==> src/rtl/alu_pkg.sv <==
// Shared definitions for the ALU sequencer: function selects, controller states
// and the bit positions of the CVNZ flag nibble.
package alu_pkg;

    typedef enum logic [2:0] {
        FS_ADD = 3'b000,
        FS_SUB = 3'b001,
        FS_SHL = 3'b010,
        FS_SHR = 3'b011,
        FS_AND = 3'b100,
        FS_OR  = 3'b101
    } alu_fs_e;

    typedef enum logic [1:0] {
        IDLE = 2'd0,
        EXEC = 2'd1,
        RESP = 2'd2
    } ctrl_state_e;

    localparam int FLAG_C = 3;
    localparam int FLAG_V = 2;
    localparam int FLAG_N = 1;
    localparam int FLAG_Z = 0;

endpackage

==> src/rtl/alu_ctrl_if.sv <==
// Command, response, direct-write and debug-read signals between the
// instruction front-end (master) and the ALU sequencer (slave).
interface alu_ctrl_if;
    logic       cmd_valid;
    logic       cmd_ready;
    logic [2:0] cmd_fs;
    logic [1:0] cmd_rd;
    logic [1:0] cmd_ra;
    logic [1:0] cmd_rb;
    logic [3:0] cmd_cnt;
    logic       rsp_valid;
    logic       rsp_ready;
    logic [7:0] rsp_data;
    logic [3:0] rsp_flags;
    logic       wr_en;
    logic [1:0] wr_addr;
    logic [7:0] wr_data;
    logic [1:0] rd_addr;
    logic [7:0] rd_data;

    modport master (
        output cmd_valid, cmd_fs, cmd_rd, cmd_ra, cmd_rb, cmd_cnt,
        output rsp_ready, wr_en, wr_addr, wr_data, rd_addr,
        input  cmd_ready, rsp_valid, rsp_data, rsp_flags, rd_data
    );

    modport slave (
        input  cmd_valid, cmd_fs, cmd_rd, cmd_ra, cmd_rb, cmd_cnt,
        input  rsp_ready, wr_en, wr_addr, wr_data, rd_addr,
        output cmd_ready, rsp_valid, rsp_data, rsp_flags, rd_data
    );
endinterface

==> src/rtl/alu.sv <==
// Combinational 8-bit ALU. C is carry-out for ADD, not-borrow for SUB and the
// shifted-out bit for shifts; V is signed overflow for ADD/SUB, zero otherwise.
module alu
    import alu_pkg::*;
(
    input  logic [7:0] a,
    input  logic [7:0] b,
    input  logic [2:0] fs,
    output logic [7:0] y,
    output logic       c,
    output logic       v,
    output logic       n,
    output logic       z
);
    logic [8:0] sum;

    always_comb begin
        sum = '0;
        y   = '0;
        c   = 1'b0;
        v   = 1'b0;
        case (fs)
            FS_ADD: begin
                sum = {1'b0, a} + {1'b0, b};
                y   = sum[7:0];
                c   = sum[8];
                v   = (a[7] == b[7]) && (sum[7] != a[7]);
            end
            FS_SUB: begin
                sum = {1'b0, a} - {1'b0, b};
                y   = sum[7:0];
                c   = ~sum[8];
                v   = (a[7] != b[7]) && (sum[7] != a[7]);
            end
            FS_SHL: begin
                y = {a[6:0], 1'b0};
                c = a[7];
            end
            FS_SHR: begin
                y = {1'b0, a[7:1]};
                c = a[0];
            end
            FS_AND: y = a & b;
            FS_OR:  y = a | b;
            // unassigned selects pass operand A through with clear C/V
            default: y = a;
        endcase
        n = y[7];
        z = (y == 8'h00);
    end
endmodule

==> src/rtl/alu_ctrl.sv <==
// Multi-cycle ALU sequencer: owns the 4x8 register file and CVNZ flags, runs
// the selected function cnt+1 times with the result fed back as operand A.
//
//   state | meaning
//   IDLE  | ready for a command; direct register writes honoured
//   EXEC  | one ALU pass per cycle, counting cnt down to zero
//   RESP  | result and flags held on the response channel until accepted
module alu_ctrl
    import alu_pkg::*;
(
    input  logic      clk,
    input  logic      rst,
    alu_ctrl_if.slave bus
);
    ctrl_state_e state, state_nxt;

    logic [7:0] regs [4];
    logic [7:0] opa;
    logic [7:0] opb;
    logic [7:0] rsp_data_q;
    logic [2:0] fs;
    logic [1:0] rd;
    logic [3:0] cnt;
    logic [3:0] flags;

    logic [7:0] alu_y;
    logic       alu_c, alu_v, alu_n, alu_z;

    alu u_alu (
        .a  (opa),
        .b  (opb),
        .fs (fs),
        .y  (alu_y),
        .c  (alu_c),
        .v  (alu_v),
        .n  (alu_n),
        .z  (alu_z)
    );

    always_comb begin
        state_nxt = state;
        case (state)
            IDLE:    if (bus.cmd_valid) state_nxt = EXEC;
            EXEC:    if (cnt == 4'd0) state_nxt = RESP;
            RESP:    if (bus.rsp_ready) state_nxt = IDLE;
            default: state_nxt = IDLE;
        endcase
    end

    // Operand latch uses the pre-edge register values, so a direct write in
    // the same IDLE cycle as an accept lands without affecting the command.
    always_ff @(posedge clk) begin
        if (rst) begin
            state      <= IDLE;
            opa        <= '0;
            opb        <= '0;
            fs         <= '0;
            rd         <= '0;
            cnt        <= '0;
            flags      <= '0;
            rsp_data_q <= '0;
            for (int i = 0; i < 4; i++) regs[i] <= '0;
        end else begin
            state <= state_nxt;
            case (state)
                IDLE: begin
                    if (bus.cmd_valid) begin
                        opa <= regs[bus.cmd_ra];
                        opb <= regs[bus.cmd_rb];
                        fs  <= bus.cmd_fs;
                        rd  <= bus.cmd_rd;
                        cnt <= bus.cmd_cnt;
                    end
                    if (bus.wr_en) regs[bus.wr_addr] <= bus.wr_data;
                end
                EXEC: begin
                    if (cnt != 4'd0) begin
                        opa <= alu_y;
                        cnt <= cnt - 4'd1;
                    end else begin
                        regs[rd]      <= alu_y;
                        rsp_data_q    <= alu_y;
                        flags[FLAG_C] <= alu_c;
                        flags[FLAG_V] <= alu_v;
                        flags[FLAG_N] <= alu_n;
                        flags[FLAG_Z] <= alu_z;
                    end
                end
                default: ;
            endcase
        end
    end

    assign bus.cmd_ready = (state == IDLE);
    assign bus.rsp_valid = (state == RESP);
    assign bus.rsp_data  = rsp_data_q;
    assign bus.rsp_flags = flags;
    assign bus.rd_data   = regs[bus.rd_addr];

endmodule

==> src/flat_wrapper.sv <==
// flat-port wrapper written by rule: the top's interface ports become plain ports
module alu_ctrl_flat import alu_pkg::*;
  (clk, rst, bus_cmd_valid, bus_cmd_fs, bus_cmd_rd, bus_cmd_ra, bus_cmd_rb, bus_cmd_cnt, bus_rsp_ready, bus_wr_en, bus_wr_addr, bus_wr_data, bus_rd_addr, bus_cmd_ready, bus_rsp_valid, bus_rsp_data, bus_rsp_flags, bus_rd_data);
  alu_ctrl_if bus_i ();
  input  logic clk;
  input  logic rst;
  input wire logic [$bits(bus_i.cmd_valid)-1:0] bus_cmd_valid;
  input wire logic [$bits(bus_i.cmd_fs)-1:0] bus_cmd_fs;
  input wire logic [$bits(bus_i.cmd_rd)-1:0] bus_cmd_rd;
  input wire logic [$bits(bus_i.cmd_ra)-1:0] bus_cmd_ra;
  input wire logic [$bits(bus_i.cmd_rb)-1:0] bus_cmd_rb;
  input wire logic [$bits(bus_i.cmd_cnt)-1:0] bus_cmd_cnt;
  input wire logic [$bits(bus_i.rsp_ready)-1:0] bus_rsp_ready;
  input wire logic [$bits(bus_i.wr_en)-1:0] bus_wr_en;
  input wire logic [$bits(bus_i.wr_addr)-1:0] bus_wr_addr;
  input wire logic [$bits(bus_i.wr_data)-1:0] bus_wr_data;
  input wire logic [$bits(bus_i.rd_addr)-1:0] bus_rd_addr;
  output wire logic [$bits(bus_i.cmd_ready)-1:0] bus_cmd_ready;
  output wire logic [$bits(bus_i.rsp_valid)-1:0] bus_rsp_valid;
  output wire logic [$bits(bus_i.rsp_data)-1:0] bus_rsp_data;
  output wire logic [$bits(bus_i.rsp_flags)-1:0] bus_rsp_flags;
  output wire logic [$bits(bus_i.rd_data)-1:0] bus_rd_data;
  assign bus_i.cmd_valid = bus_cmd_valid;
  assign bus_i.cmd_fs = bus_cmd_fs;
  assign bus_i.cmd_rd = bus_cmd_rd;
  assign bus_i.cmd_ra = bus_cmd_ra;
  assign bus_i.cmd_rb = bus_cmd_rb;
  assign bus_i.cmd_cnt = bus_cmd_cnt;
  assign bus_i.rsp_ready = bus_rsp_ready;
  assign bus_i.wr_en = bus_wr_en;
  assign bus_i.wr_addr = bus_wr_addr;
  assign bus_i.wr_data = bus_wr_data;
  assign bus_i.rd_addr = bus_rd_addr;
  assign bus_cmd_ready = bus_i.cmd_ready;
  assign bus_rsp_valid = bus_i.rsp_valid;
  assign bus_rsp_data = bus_i.rsp_data;
  assign bus_rsp_flags = bus_i.rsp_flags;
  assign bus_rd_data = bus_i.rd_data;
  alu_ctrl u_core (.clk(clk), .rst(rst), .bus(bus_i));
endmodule
==> config.mk <==
export PLATFORM = ihp-sg13g2
export DESIGN_NAME = alu_ctrl_flat
export DESIGN_NICKNAME = d
export VERILOG_FILES = /design/src/rtl/alu_pkg.sv /design/src/rtl/alu_ctrl_if.sv /design/src/rtl/alu.sv /design/src/rtl/alu_ctrl.sv /design/src/flat_wrapper.sv
export SDC_FILE = /design/constraint.sdc
export NUM_CORES = 1
export LEC_CHECK = 0
export BUFFER_PORTS_ARGS = -buffer_cell sg13g2_buf_4
export CAP_MARGIN = 20
export CORE_ASPECT_RATIO = 0.75
export CORE_MARGIN = 25
export CORE_UTILIZATION = 40
export DETAILED_ROUTE_END_ITERATION = 16
export SYNTH_ARGS = -nofsm -noshare
export SYNTH_HDL_FRONTEND = slang
export SYNTH_SLANG_ARGS = --single-unit
export TNS_END_PERCENT = 30
==> constraint.sdc <==
create_clock -name clk -period 2.4 [get_ports clk]
set_input_delay 0.12 -clock clk [delete_from_list [all_inputs] [get_ports clk]]
set_output_delay 0.12 -clock clk [all_outputs]
set_load 0.05 [all_outputs]
-- Word level (Yosys, flattened, before mapping)
Memories as Yosys holds them, arrays and structs flattened. A register that Yosys moved wholly into a read port is not among the register bits.
Index checks and enable logic that the tools add are counted.
- output and inout port bits: 22
- input port bits: 30
- bits in writable memories: 32
- memories: 1
- bits in registers: 31
- equality and inequality tests: 15
- bitwise gates (word level): 4
- add/subtract/negate cells: 3
- reduce and logical (&&, ||, !) cells: 14
- multiplexer cells: 29
- memory list (memory ; words ; width ; read ports ; clocked after Yosys merged registers in ; write ports ; line ; text):
    u_core.regs ; 4 ; 8 ; 3 ; 1 ; 4 ; alu_ctrl.sv:17 ; logic [7:0] regs [4];
- operator list (operator ; number):
    8-bit case mux with 6 select lines ; 1
    8-bit 2-to-1 mux ; 4
    8-bit case mux with 2 select lines ; 1
    8-bit OR reduction ; 2
    1-bit 2-to-1 mux ; 12
    2-bit 2-to-1 mux ; 5
    8-bit by 8-bit adder with 9-bit output ; 1
    8-bit by 8-bit subtractor with 9-bit output ; 1
    8-bit bitwise AND ; 1
    8-bit zero test ; 1
    4-bit 2-to-1 mux ; 2
    8-bit OR ; 1
    4-bit case mux with 2 select lines ; 1
    3-bit by 2-bit equality test with 1-bit output (second input constant) ; 2
    3-bit equality test (second input constant) ; 2
    2-bit case mux with 3 select lines ; 1
    3-bit AND reduction ; 2
    4-bit zero test ; 1
    2-bit by 1-bit inequality test with 1-bit output (second input constant) ; 2
    2-bit inequality test (second input constant) ; 2
    1-bit case mux with 4 select lines ; 1
    2-bit AND reduction ; 2
    4-bit nonzero test ; 1
    4-bit by 1-bit subtractor with 4-bit output (second input constant) ; 1
    other kinds (11) ; 15

-- Longest topological paths before layout
Gate-level depths: netlist of the first run.
- depth in word-level cells: 7
- mapped depth: 11
- mapped depth without buffers: 8

-- By module
Synthesis of the first run repeated with hierarchy kept, for this count alone.
- cells, all modules: 591
- area total of the unflattened synthesis: 9180.3 um^2
- by module, submodules not included (module ; instances ; cells each ; area an instance (um^2) ; seq. area each (um^2)):
    alu_ctrl ; 1 ; 364 ; 6994.4 ; 3478.2
    alu ; 1 ; 227 ; 2185.9 ; 0.0

-- Worst setup path before layout of the first run
No wires, ideal clock.
- kind: reg2reg
- start: reg u_core.opa[2]
- end: reg u_core.flags[0] (netlist: u_core.bus.rsp_flags[0])
- arrival time: 1475 ps
- period minus slack after synthesis: 1592 ps
- setup slack: 808 ps
- cell stages (with the launch flop): 11
- cell sequence: dfrbpq_1 buf_16 a22oi_1 o21ai_1 buf_1 a21oi_1 a221oi_1 mux2_1 a221oi_1 and2_1 a21o_1
- cells in the longest elaborated chain, start to end: 3
- ends and longest elaborated chain (what ; line ; text):
    start, declared ; alu_ctrl.sv:18 ; logic [7:0] opa;
    start signal, assigned ; alu_ctrl.sv:68 ; opa <= regs[bus.cmd_ra];
    start signal, assigned ; alu_ctrl.sv:78 ; opa <= alu_y;
    8-bit by 8-bit subtractor with 9-bit output (tied with other cells) ; alu.sv:30 ; sum = {1'b0, a} - {1'b0, b};
    8-bit case mux with 6 select lines * ; alu.sv:22 ; case (fs)
    8-bit zero test * ; alu.sv:49 ; z = (y == 8'h00);
    end signal, assigned by index ; alu_ctrl.sv:83 ; flags[FLAG_C] <= alu_c;
    end signal, assigned by index ; alu_ctrl.sv:84 ; flags[FLAG_V] <= alu_v;
    end signal, assigned by index ; alu_ctrl.sv:85 ; flags[FLAG_N] <= alu_n;
    end, declared ; alu_ctrl.sv:24 ; logic [3:0] flags;
Every way passes the cells marked *; elsewhere a longest branch is shown, timed or not.
A chain may end at the register's enable or synchronous reset.

-- Worst setup path in the final report of the first run
- start: reg u_core.opb[0] (read register of u_core.regs)
- end: reg u_core.flags[0] (netlist: u_core.bus.rsp_flags[0])
- cells in the longest elaborated chain, start to end: 3
- ends and longest elaborated chain (what ; line ; text):
    start, declared ; alu_ctrl.sv:19 ; logic [7:0] opb;
    8-bit by 8-bit subtractor with 9-bit output (tied with other cells) ; alu.sv:30 ;
    8-bit case mux with 6 select lines * ; alu.sv:22 ;
    8-bit zero test * ; alu.sv:49 ;
Marks and branches as above.

==> results_tabular.tex, run 1 <==
\begin{tabular}{lr}
\hline
Metric & Value \\
\hline
\multicolumn{2}{l}{\textbf{STA}} \\
\quad Setup repair after global routing missed its margin & no \\
\quad Final worst clock skew & 0.00768 ns \\
\quad Final worst path period need & about 2.1 ns \\
\quad Pins over their fanout limit & 1 \\
\quad Total count of max-transition violations in the final report & 0 \\
\quad Period Utilization, post-route & 0.876 \\
\quad Final Hold Viols & 0 \\
\quad Maximum clock frequency & 0.475 GHz \\
\quad Setup TNS & 0 ns \\
\quad Relative slew slack & 0.761 \\
\quad Slew @ Worst Pin & 0.600 ns \\
\quad Final setup viols & 0 \\
\multicolumn{2}{l}{\textbf{GRT}} \\
\quad Overall global routing resource usage & 0.0750 \\
\quad Global-route wire length before repair & 35900 µm \\
\quad Via count of the first global-routing pass & slightly above 5000 \\
\quad Number of antenna violations at the first check in global routing & 0 \\
\quad Largest net degree at the start of global routing & 17 \\
\quad Remaining global-route overflow & 0 \\
\multicolumn{2}{l}{\textbf{Critical path}} \\
\quad Cell family contributing the most delay on the critical path & compound AO/OA/AOI/OAI gates \\
\quad Cell breakdown of the critical path & nand2\_1 > o21ai\_1 > a21oi\_1 > a221oi\_1 > mux2\_1 > a221oi\_1 > and2\_1 > a21o\_1 \\
\quad Setup Crit Path Kind & reg -> reg \\
\quad Data required time of the critical path & 2.58 ns \\
\quad Library cell contributing the largest single delay on the critical path & a221oi\_1 \\
\quad Crit path buf inv count & 0 \\
\quad Setup crit start kind & register \\
\quad Flop2flop setup slack & 0.30 ns \\
\quad Endpoint class of the critical path & register \\
\quad Arrival time worst endpoint & roughly 2.3 ns \\
\quad Most frequent cell on the critical path & a221oi\_1 \\
\quad Peak fanout along the critical path & 6 \\
\quad Longest individual stage delay on the worst path & roughly 0.4 ns \\
\multicolumn{2}{l}{\textbf{Cells and area}} \\
\quad Storage element area & 0.00343 mm² \\
\quad Multi-input logic area & 0.00538 mm² \\
\quad Number of nets in the finished design & 805 \\
\quad Antenna Cells & 0 \\
\quad Area growth from synthesis to final layout & 20.5\% \\
\quad Ratio of cells with drive above 1 in the final layout & 0.0945 \\
\quad Layout fillers & 1324 \\
\quad Number of standard cells in the layout, taps in and fillers out & just under 800 \\
\multicolumn{2}{l}{\textbf{Outcome}} \\
\quad Run status & complete, but fails checks \\
\quad Violated checks & fanout limit \\
\multicolumn{2}{l}{\textbf{Power}} \\
\quad Static Leakage & 771 nW \\
\quad Power per unit of standard cell area & 355 mW/mm² \\
\quad Total power after layout & 4.06 mW \\
\quad Largest voltage drop on the vdd net & 6.54 mV \\
\multicolumn{2}{l}{\textbf{Placed design}} \\
\quad Final weighted congestion of routability-driven global placement & roughly 0.5 \\
\quad Input/output buffers & 51 \\
\quad Placed wire-length estimate & 18200 µm \\
\quad Number of placed instances, taps included & 752 \\
\multicolumn{2}{l}{\textbf{Logic synthesis}} \\
\quad Number of storage elements in the synthesis netlist & 70 \\
\quad Part of the Yosys area used for sequential elements & 0.361 \\
\quad Most area-hungry cell type in the Yosys netlist & dfrbpq\_1 \\
\quad Total of warnings raised by yosys & 1 \\
\quad Biggest area contributors in the synthesized netlist & dfrbpq\_1 36\%, mux4\_1 9.6\%, o21ai\_1 6.1\%, nand2\_1 5.6\%, a21oi\_1 5.5\% \\
\quad Top cells by count, synth & 73 x nand2\_1, 70 x dfrbpq\_1, 64 x o21ai\_1 \\
\quad Total standard cell area after synthesis & 0.00949 mm² \\
\quad Post-synth top area share & 0.361 \\
\quad Most common cell in the netlist & nand2\_1 \\
\quad Predominant post-synthesis flop cell & dfrbpq\_1 \\
\quad Yosys cell types & 38 \\
\quad Average footprint of a synthesized cell & 14.8 µm² \\
\quad Gate count after technology mapping & about 640 \\
\multicolumn{2}{l}{\textbf{Clocking}} \\
\quad CTS sink cnt & 70 \\
\quad Clock tree root driver cell & buf\_8 \\
\quad Number of cells upsized or downsized after cts & 0 \\
\quad Clock network latency to the later pin of the worst-skew pair & 0.30 ns \\
\quad CTS tree & done \\
\quad \# hold bufs at CTS & 4 \\
\quad Number of buffers added by the clock tree synthesis step & 17 \\
\quad Post-CTS Repair Setup Buffers & 0 \\
\quad Number of buffers between clock root and the deepest sink & 2 \\
\quad Maximum level of the CTS H-tree & 4 \\
\quad Clock transition at the registers of the reported paths & around 0.030 ns \\
\multicolumn{2}{l}{\textbf{Routing}} \\
\quad Mean number of vias per cell & 6.44 \\
\quad Via count & 5045 \\
\quad Number of iterations in the first detailed-routing pass & 5 \\
\quad Number of nets still failing antenna checks after routing & 0 \\
\quad Total detailed-routing wirelength & 23000 µm \\
\quad Count of routing violations after the opening detailed-route iteration & $\sim$400 \\
\quad Mean routed wirelength per cell & 29.4 µm \\
\quad Post-route DRC violation count & 0 \\
\multicolumn{2}{l}{\textbf{Die}} \\
\quad Die extent in y & 183 µm \\
\quad \# IOs & 52 \\
\quad Tap Count & 0 \\
\quad Effective utilization at floorplan & 0.417 \\
\quad Total die area & 0.0418 mm² \\
\quad Chip width & 228 µm \\
\quad Floorplan core area & 0.0228 mm² \\
\quad Core Rows & 34 \\
\multicolumn{2}{l}{\textbf{Run}} \\
\quad Max-cap viol count & 0 \\
\multicolumn{2}{l}{\textbf{Worst hold path}} \\
\quad Worst min-delay path class & in -> reg \\
\hline
\end{tabular}
-- state kept, by name, summed over array words and instances, names as in the netlist --
| register | flops |
|---|---|
| u_core.regs | 32 |
| u_core.opa | 8 |
| u_core.opb | 8 |
| u_core.bus.rsp_data | 7 |
| u_core.bus.rsp_flags | 4 |
| u_core.cnt | 4 |
| u_core.fs | 3 |
| u_core.rd | 2 |
| u_core.state | 2 |
-- stage by stage --
| step | setup slack (ns) | utilization | hold slack (ns) | area, µm² |
|---|---|---|---|---|
| floorplan | 0.808 | - | 0.226 | 9990 |
| global placement | 0.463 | 0.464 | 0.294 | 10600 |
| detailed placement | 0.330 | 0.464 | 0.302 | 10600 |
| CTS | 0.302 | 0.502 | 0.0297 | 11400 |
| global route | 0.0578 | 0.502 | 0.0303 | 11400 |
| finish | 0.297 | 0.502 | 0.0456 | 11400 |
-- layer usage --
metal	up-vias	routed length, µm	GRT usage
Metal1	2556	-	-
Metal2	2346	10900	0.169
Metal3	141	11500	0.133
Metal4	2	658	0.00126
Metal5	-	2	0
-- placed cells by master, fill, tap and decap left out, types with 29 or more instances in the layout --
| cell | instances |
|---|---|
| a21oi_1 | 58 |
| buf_1 | 54 |
| buf_4 | 51 |
| dfrbpq_1 | 70 |
| inv_1 | 29 |
| nand2_1 | 73 |
| nor2_1 | 51 |
| nor2b_1 | 32 |
| o21ai_1 | 64 |
| tiehi | 70 |
-- worst min-delay path, delay by kind of cell --
family	cells	cell delay (ns)
AO/OA/AOI/OAI	1	0.07
buffers and inverters	1	0.06
AND/OR/NAND/NOR	1	0.06
-- final timing paths --
path,from,to,cells past startpoint
worst min register to register,u_core.bus.rsp_data[0]$_SDFFE_PP0P_,u_core.bus.rsp_data[0]$_SDFFE_PP0P_,2
worst max-delay path,u_core.opb[0]$_SDFFE_PP0P_,u_core.bus.rsp_flags[0]$_SDFFE_PP0P_,8
worst max register to register,u_core.opb[0]$_SDFFE_PP0P_,u_core.bus.rsp_flags[0]$_SDFFE_PP0P_,8
worst min-delay path,bus_cmd_cnt[3],u_core.cnt[3]$_SDFFE_PP0P_,3
-- cell families (layout without fill, tap and decap cells) --
logic type | count (synthesis) | in the layout | synth area share
buf+inv | 81 | 156 | 0.0711
mux | 44 | 44 | 0.135
xor+xnor | 7 | 7 | 0.0107
simple gates | 270 | 270 | 0.246
flops | 70 | 70 | 0.361
other cells | 1 | 70 | 0.000765
compound gates | 166 | 166 | 0.175
-- power by group --
| part | total, mW | switching, mW | internal (mW) |
|---|---|---|---|
| combinational | 0.813 | 0.487 | 0.326 |
| clock | 1.45 | 0.438 | 1.01 |
| sequential | 1.80 | 0.0778 | 1.72 |
| total | 4.06 | 1.00 | 3.06 |
-- final cells by class --
| type | instances | share of cell area |
|---|---|---|
| timing repair buffer | 109 | 0.105 |
| clock buffer | 17 | 0.0655 |
| tie | 70 | 0.0444 |
| inverter | 20 | 0.0106 |
| sequential | 70 | 0.300 |
| clock inverter | 10 | 0.00476 |
| multi-input combinational | 487 | 0.470 |
No activity file was read; power rests on OpenSTA's default activity.
==> run 2, diff against run 1 <==
CORE_MARGIN = 35   (was 25)
==> run 2 against run 1 <==
The flow still finishes with violations (fanout limit). Via count grew 0.38%. Sequential power is essentially flat. Hold slack lost 0.030 ns. Worst setup slack better by 0.054 ns. Flip-flop and latch count unchanged. Clock skew down 0.0015 ns. Combinational power grew 1%. Non-clock buffer count is 2 higher. Wire length grew 2.6%. Sequential share of layout area unchanged. Count of clock-buffer cells in the layout is the same. Highest routed layer unchanged.
==> results_tabular.tex, run 2 (same netlist as run 1, synthesis figures left out) <==
\begin{tabular}{lr}
\hline
Metric & Value \\
\hline
\multicolumn{2}{l}{\textbf{Outcome}} \\
\quad Run status & complete, but fails checks \\
\quad Violated checks & fanout limit \\
\multicolumn{2}{l}{\textbf{Clocking}} \\
\quad Clock network latency to the later pin of the worst-skew pair & 0.29 ns \\
\quad Number of buffers between clock root and the deepest sink & 2 \\
\quad Clock transition at the registers of the reported paths & about 0.03 ns \\
\quad CTS sink cnt & 70 \\
\quad Maximum level of the CTS H-tree & 4 \\
\quad Post-CTS Repair Setup Buffers & 0 \\
\quad Clock tree root driver cell & buf\_8 \\
\quad Number of buffers added by the clock tree synthesis step & 17 \\
\quad CTS tree & done \\
\multicolumn{2}{l}{\textbf{Cells and area}} \\
\quad Area growth from synthesis to final layout & 20.5\% \\
\quad Number of nets in the finished design & just over 800 \\
\quad Most common cell after layout, fill and taps aside & nand2\_1 \\
\quad Leading cell types in the layout, fill and taps excluded & 73 x nand2\_1, 70 x dfrbpq\_1, 70 x tiehi \\
\quad Post-route core utilization & 0.501 \\
\quad Antenna Cells & 0 \\
\quad Layout fillers & approximately 1300 \\
\quad Largest reg by FF count & u\_core.regs \\
\quad Post-route cell area & 0.0114 mm² \\
\quad Flip-flop count of the largest register, all copies and words added & 32 \\
\quad Number of standard cells in the layout, taps in and fillers out & 785 \\
\quad Ratio of cells with drive above 1 in the final layout & 0.0968 \\
\quad Largest registers & u\_core.regs x32, u\_core.opa x8, u\_core.opb x8 \\
\multicolumn{2}{l}{\textbf{Die}} \\
\quad Effective utilization at floorplan & 0.416 \\
\quad Chip width & around 250 µm \\
\quad Floorplan core area & 0.0228 mm² \\
\quad \# IOs & 52 \\
\quad Total die area & 0.0504 mm² \\
\quad Die extent in y & a little over 200 µm \\
\quad Core Rows & 34 \\
\quad Tap Count & 0 \\
\multicolumn{2}{l}{\textbf{GRT}} \\
\quad Number of antenna violations at the first check in global routing & 0 \\
\quad Largest net degree at the start of global routing & 17 \\
\quad Via count of the first global-routing pass & approximately 5200 \\
\quad Global-route wire length before repair & 36200 µm \\
\quad Overall global routing resource usage & 0.0615 \\
\quad Remaining global-route overflow & 0 \\
\multicolumn{2}{l}{\textbf{STA}} \\
\quad Final worst path period need & 2.05 ns \\
\quad Setup repair after global routing missed its margin & no \\
\quad Period Utilization, post-route & 0.854 \\
\quad Final Hold Viols & 0 \\
\quad Post-route worst setup slack & about 0.35 ns \\
\quad Slew @ Worst Pin & 0.444 ns \\
\quad Pins over their fanout limit & 1 \\
\quad Minimum hold slack & between 0.015 and 0.02 ns \\
\quad Total count of max-transition violations in the final report & 0 \\
\quad Relative slew slack & 0.823 \\
\quad Maximum clock frequency & 0.488 GHz \\
\quad Final worst clock skew & 0.00617 ns \\
\quad Setup TNS & 0 ns \\
\quad Final setup viols & 0 \\
\multicolumn{2}{l}{\textbf{Critical path}} \\
\quad Library cell contributing the largest single delay on the critical path & a221oi\_1 \\
\quad Setup crit start kind & register \\
\quad Arrival time worst endpoint & approximately 2.2 ns \\
\quad Crit path buf inv count & 1 \\
\quad Peak fanout along the critical path & 7 \\
\quad Cell breakdown of the critical path & buf\_1 > nand2b\_1 > a221oi\_1 > o21ai\_1 > a21o\_1 > nand4\_1 > nand4\_1 > a22oi\_1 > a21oi\_1 \\
\quad Endpoint class of the critical path & register \\
\quad Data required time of the critical path & approximately 2.6 ns \\
\quad Cell family contributing the most delay on the critical path & compound AO/OA/AOI/OAI gates \\
\quad Setup Crit Path Kind & reg -> reg \\
\quad Most frequent cell on the critical path & nand4\_1 \\
\quad Longest individual stage delay on the worst path & 0.33 ns \\
\multicolumn{2}{l}{\textbf{Routing}} \\
\quad Total detailed-routing wirelength & 23600 µm \\
\quad WL Metal2 & 10600 µm \\
\quad Via count & just over 5000 \\
\quad Mean number of vias per cell & 6.45 \\
\quad Mean routed wirelength per cell & 30.1 µm \\
\quad Metal3 wire len & between 10000 and 15000 µm \\
\quad Post-route DRC violation count & 0 \\
\quad Number of iterations in the first detailed-routing pass & 4 \\
\quad Number of nets still failing antenna checks after routing & 0 \\
\quad Count of routing violations after the opening detailed-route iteration & $\sim$250 \\
\quad Wire length on Metal4 & roughly 750 µm \\
\multicolumn{2}{l}{\textbf{Placed design}} \\
\quad Placed wire-length estimate & 18900 µm \\
\quad Final weighted congestion of routability-driven global placement & between 0.5 and 0.6 \\
\quad Number of placed instances, taps included & between 700 and 800 \\
\quad Place WS & 0.437 ns \\
\quad Placement Cell Area & approximately 0.011 mm² \\
\quad Input/output buffers & 51 \\
\multicolumn{2}{l}{\textbf{Power}} \\
\quad Largest voltage drop on the vdd net & between 4 and 5 mV \\
\quad Power per unit of standard cell area & roughly 350 mW/mm² \\
\quad Total power after layout & 4.06 mW \\
\quad Static Leakage & slightly below 800 nW \\
\multicolumn{2}{l}{\textbf{Worst hold path}} \\
\quad Worst min-delay path class & in -> reg \\
\multicolumn{2}{l}{\textbf{Run}} \\
\quad Max-cap viol count & 0 \\
\hline
\end{tabular}
==> run 2: changes by cell type in the layout (fill, tap and decap cells not counted), sizes merged <==
cell,change
dlygate4sd3,-2
buf,+4
==> run 2: where the power goes <==
part / internal [mW] / switching [mW]
clock: 1.01 / 0.430
sequential: 1.72 / 0.0746
combinational: 0.324 / 0.497
total: 3.06 / 1.00
==> run 2: layout make-up <==
| cell class | instances | area [µm²] | area share |
|---|---|---|---|
| multi-input combinational | 487 | 5380 | 0.470 |
| sequential | 70 | 3430 | 0.300 |
| timing repair buffer | 111 | 1200 | 0.105 |
| clock buffer | 17 | 749 | 0.0655 |
| tie | 70 | 508 | 0.0444 |
| inverter | 20 | 122 | 0.0106 |
| clock inverter | 10 | 54.4 | 0.00476 |
==> run 2: timing repair <==
item                                   in CTS  in global routing
endpoints found under the hold margin       2                  0
gates resized for setup                     0                  0
hold buffers                                2                  0
==> run 2: per-layer routing <==
layer | share of wire | up-vias | track usage
Metal5 | 0.00089 | - | 0
Metal4 | 0.032 | 2 | 0
Metal3 | 0.52 | 126 | 0.117
Metal2 | 0.45 | 2380 | 0.130
Metal1 | - | 2556 | -
==> run 2: worst reg2reg max path: stages, from the launching register on <==
cell	delay (ns)
dfrbpq_1	0.21
buf_1	0.16
nand2b_1	0.13
a221oi_1	0.33
o21ai_1	0.24
a21o_1	0.17
nand4_1	0.05
nand4_1	0.26
a22oi_1	0.27
a21oi_1	0.11
==> run 2: worst paths after layout <==
kind                                                       endpoint                                 from  slack, ns  cells past startpoint
worst min register to register  u_core.bus.rsp_data[1]$_SDFFE_PP0P_  u_core.bus.rsp_data[1]$_SDFFE_PP0P_       0.31                      2
worst min-delay path                      u_core.rd[0]$_SDFFE_PP0P_                        bus_cmd_rd[0]       0.02                      3
worst max register to register      u_core.regs[0][6]$_SDFFCE_PN0P_           u_core.opb[1]$_SDFFE_PP0P_       0.35                      9
worst max-delay path                u_core.regs[0][6]$_SDFFCE_PN0P_           u_core.opb[1]$_SDFFE_PP0P_       0.35                      9
==> run 3, diff against run 2 <==
CTS_BUF_LIST = sg13g2_buf_2 sg13g2_buf_4 sg13g2_buf_8   (was default)
SYNTH_HIERARCHICAL = 1   (was default)
==> run 3 against run 2 <==
The flow still finishes with violations (fanout limit). Global-route usage fell by 0.44 points. Flip-flop and latch count rose by 1. Sequential power fell by 2%. Critical path depth rose by 2. Die area fell by 2.2%. Area after synthesis fell by 3.2%. Final cell count fell by 6.2%. Clock power fell by 40%. Count of clock-buffer cells in the layout did not move. Combinational power fell by 20%. Clock skew fell by 0.0022 ns. Largest cell class unchanged. Highest routed layer unchanged.
==> results_tabular.tex, run 3 <==
\begin{tabular}{lr}
\hline
Metric & Value \\
\hline
\multicolumn{2}{l}{\textbf{Outcome}} \\
\quad Run status & complete, but fails checks \\
\quad Violated checks & fanout limit \\
\multicolumn{2}{l}{\textbf{Routing}} \\
\quad Post-route DRC violation count & 0 \\
\quad Total detailed-routing wirelength & 21100 µm \\
\quad Number of nets still failing antenna checks after routing & 0 \\
\quad Mean routed wirelength per cell & 28.7 µm \\
\quad Number of iterations in the first detailed-routing pass & 4 \\
\quad Count of routing violations after the opening detailed-route iteration & roughly 210 \\
\quad Via count & $\sim$4700 \\
\quad Mean number of vias per cell & about 6.4 \\
\multicolumn{2}{l}{\textbf{STA}} \\
\quad Relative slew slack & 0.585 \\
\quad Maximum clock frequency & between 0.4 and 0.5 GHz \\
\quad Slew @ Worst Pin & 1.04 ns \\
\quad Final Hold Viols & 0 \\
\quad Final worst clock skew & 0.00401 ns \\
\quad Total count of max-transition violations in the final report & 0 \\
\quad Setup repair after global routing missed its margin & no \\
\quad Setup TNS & 0 ns \\
\quad Period Utilization, post-route & 0.886 \\
\quad Final setup viols & 0 \\
\quad Post-route worst setup slack & roughly 0.27 ns \\
\quad Final worst path period need & 2.13 ns \\
\quad Pins over their fanout limit & 1 \\
\multicolumn{2}{l}{\textbf{GRT}} \\
\quad Via count of the first global-routing pass & 4803 \\
\quad Number of antenna violations at the first check in global routing & 0 \\
\quad Largest net degree at the start of global routing & 17 \\
\quad Remaining global-route overflow & 0 \\
\quad Overall global routing resource usage & 0.0571 \\
\quad Global-route wire length before repair & 32600 µm \\
\multicolumn{2}{l}{\textbf{Placed design}} \\
\quad Final weighted congestion of routability-driven global placement & about 0.53 \\
\quad Placed wire-length estimate & 17000 µm \\
\quad Number of placed instances, taps included & slightly above 700 \\
\quad Placement Cell Area & 0.0103 mm² \\
\quad Input/output buffers & 51 \\
\quad Place WS & 0.303 ns \\
\multicolumn{2}{l}{\textbf{Worst hold path}} \\
\quad Worst min-delay path class & in -> reg \\
\quad Startpoint of the lowest-slack hold path & rst \\
\multicolumn{2}{l}{\textbf{Clocking}} \\
\quad \# hold bufs at CTS & 0 \\
\quad Clock network latency to the later pin of the worst-skew pair & approximately 0.23 ns \\
\quad Clock tree root driver cell & buf\_8 \\
\quad Number of buffers between clock root and the deepest sink & 2 \\
\quad Number of cells upsized or downsized after cts & 0 \\
\quad CTS sink cnt & 71 \\
\quad Post-CTS Repair Setup Buffers & 0 \\
\quad CTS tree & done \\
\quad Number of buffers added by the clock tree synthesis step & 17 \\
\quad Clock transition at the registers of the reported paths & 0.03 ns \\
\quad Maximum level of the CTS H-tree & 4 \\
\multicolumn{2}{l}{\textbf{Critical path}} \\
\quad Arrival time worst endpoint & 2.23 ns \\
\quad Library cell contributing the largest single delay on the critical path & or4\_2 \\
\quad Cell breakdown of the critical path & buf\_1 > a21oi\_1 > a221oi\_1 > o21ai\_1 > a221oi\_1 > or4\_2 > mux2\_1 > nand4\_1 > inv\_1 > o21ai\_1 > mux2\_1 \\
\quad Data required time of the critical path & 2.51 ns \\
\quad Peak fanout along the critical path & 7 \\
\quad Setup crit start kind & register \\
\quad Crit Reg-Reg Startpoint & u\_core/opa[2]\$\_SDFFE\_PP0P\_ \\
\quad Setup Crit Path Kind & reg -> reg \\
\quad Longest individual stage delay on the worst path & 0.32 ns \\
\quad Worst setup path startpoint & u\_core/opa[2]\$\_SDFFE\_PP0P\_ \\
\quad Endpoint class of the critical path & register \\
\multicolumn{2}{l}{\textbf{Cells and area}} \\
\quad Antenna Cells & 0 \\
\quad Area growth from synthesis to final layout & 17.3\% \\
\quad Largest reg by FF count & u\_core/regs \\
\quad Ratio of cells with drive above 1 in the final layout & 0.106 \\
\quad Leading cell types in the layout, fill and taps excluded & 93 x nand2\_1, 71 x dfrbpq\_1, 71 x tiehi \\
\quad Number of nets in the finished design & 759 \\
\quad Layout fillers & 1268 \\
\quad Storage element area & 0.00348 mm² \\
\quad Post-route cell area & between 0.01 and 0.015 mm² \\
\quad Number of standard cells in the layout, taps in and fillers out & 736 \\
\quad Flip-flop count of the largest register, all copies and words added & 32 \\
\quad Multi-input logic area & 0.00512 mm² \\
\quad Most common cell after layout, fill and taps aside & nand2\_1 \\
\multicolumn{2}{l}{\textbf{Die}} \\
\quad Tap Count & 0 \\
\quad Chip width & roughly 240 µm \\
\quad \# IOs & 52 \\
\quad Die extent in y & 201 µm \\
\quad Effective utilization at floorplan & 0.421 \\
\quad Total die area & 0.0493 mm² \\
\quad Floorplan core area & approximately 0.022 mm² \\
\quad Core Rows & 33 \\
\multicolumn{2}{l}{\textbf{Logic synthesis}} \\
\quad Biggest area contributors in the synthesized netlist & dfrbpq\_1 38\%, mux4\_1 10\%, nand2\_1 7.4\%, mux2\_1 7.1\%, a21oi\_1 6.3\% \\
\quad Number of storage elements in the synthesis netlist & 71 \\
\quad Average footprint of a synthesized cell & 15.5 µm² \\
\quad Predominant post-synthesis flop cell & dfrbpq\_1 \\
\quad Part of the Yosys area used for sequential elements & 0.379 \\
\quad Most common cell in the netlist & nand2\_1 \\
\quad Post-synth top area share & 0.379 \\
\quad Total standard cell area after synthesis & 0.00918 mm² \\
\quad Yosys cell types & 38 \\
\quad Gate count after technology mapping & 591 \\
\quad Most area-hungry cell type in the Yosys netlist & dfrbpq\_1 \\
\quad Total of warnings raised by yosys & 5 \\
\quad Top cells by count, synth & 93 x nand2\_1, 71 x dfrbpq\_1, 64 x a21oi\_1 \\
\multicolumn{2}{l}{\textbf{Power}} \\
\quad Static Leakage & around 740 nW \\
\quad Power per unit of standard cell area & 304 mW/mm² \\
\quad Largest voltage drop on the vdd net & 6.08 mV \\
\multicolumn{2}{l}{\textbf{Run}} \\
\quad Max-cap viol count & 0 \\
\hline
\end{tabular}
[run 3: changes by cell type after synthesis, moves of 6 or more]
cell,change
nor3_1,-6
a21oi_1,+6
nand2_1,+20
buf_1,-22
nand2b_1,-6
xor2_1,+6
nand3_1,-19
a21o_1,-10
o21ai_1,-19
nor2_1,-18
mux2_1,+16
inv_1,+10
[run 3: final timing paths]
path / endpoint / slack [ns] / depth (start not counted)
max: u_core/regs[3][7]$_DFFE_PP_ / 0.27 / 11
min: u_core/rd[0]$_SDFFE_PP0P_ / 0.05 / 2
max reg2reg: u_core/regs[3][7]$_DFFE_PP_ / 0.27 / 11
min reg2reg: u_core/rd[1]$_SDFFE_PP0P_ / 0.30 / 2
[run 3: worst max-delay path: cells and delay by family, from the launching register on]
family	cells	cell delay, ns
mux	2	0.30
flops	1	0.18
buf+inv	2	0.27
compound gates	5	0.71
simple gates	2	0.55
[run 3: cells by family after synthesis]
| group | synth area share |
|---|---|
| XOR/XNOR | 0.0190 |
| flip-flops | 0.379 |
| other | 0.000791 |
| AO/OA/AOI/OAI | 0.151 |
| buffers and inverters | 0.0628 |
| multiplexers | 0.171 |
| AND/OR/NAND/NOR | 0.216 |
[run 3: power breakdown]
part / internal, mW / switching (mW)
Clock: 0.526 / 0.338
Sequential: 1.70 / 0.0565
Combinational: 0.265 / 0.389
[run 3: per-stage QoR]
| stage | util | power (mW) | hold slack [ns] |
|---|---|---|---|
| final | 0.494 | 3.28 | 0.0455 |
| after floorplan | - | 2.24 | 0.226 |
| after detailed placement | 0.473 | 2.41 | 0.285 |
| after CTS | 0.494 | 3.28 | 0.0293 |
| after global placement | 0.473 | 2.40 | 0.280 |
| after global routing | 0.494 | 3.39 | 0.0232 |
[run 3: area by class of cell]
type / instances / area share
sequential: 71 / 0.323
multi-input combinational: 446 / 0.475
clock buffer: 17 / 0.0372
clock inverter: 9 / 0.00455
tie: 71 / 0.0479
inverter: 31 / 0.0160
timing repair buffer: 91 / 0.0957
[run 3: metal layers]
metal	wire length, µm	track usage	up-vias
Metal1	-	-	2369
Metal3	10600	0.101	145
Metal2	9670	0.128	2174
Metal5	101	0.00103	-
Metal4	703	0.00106	4
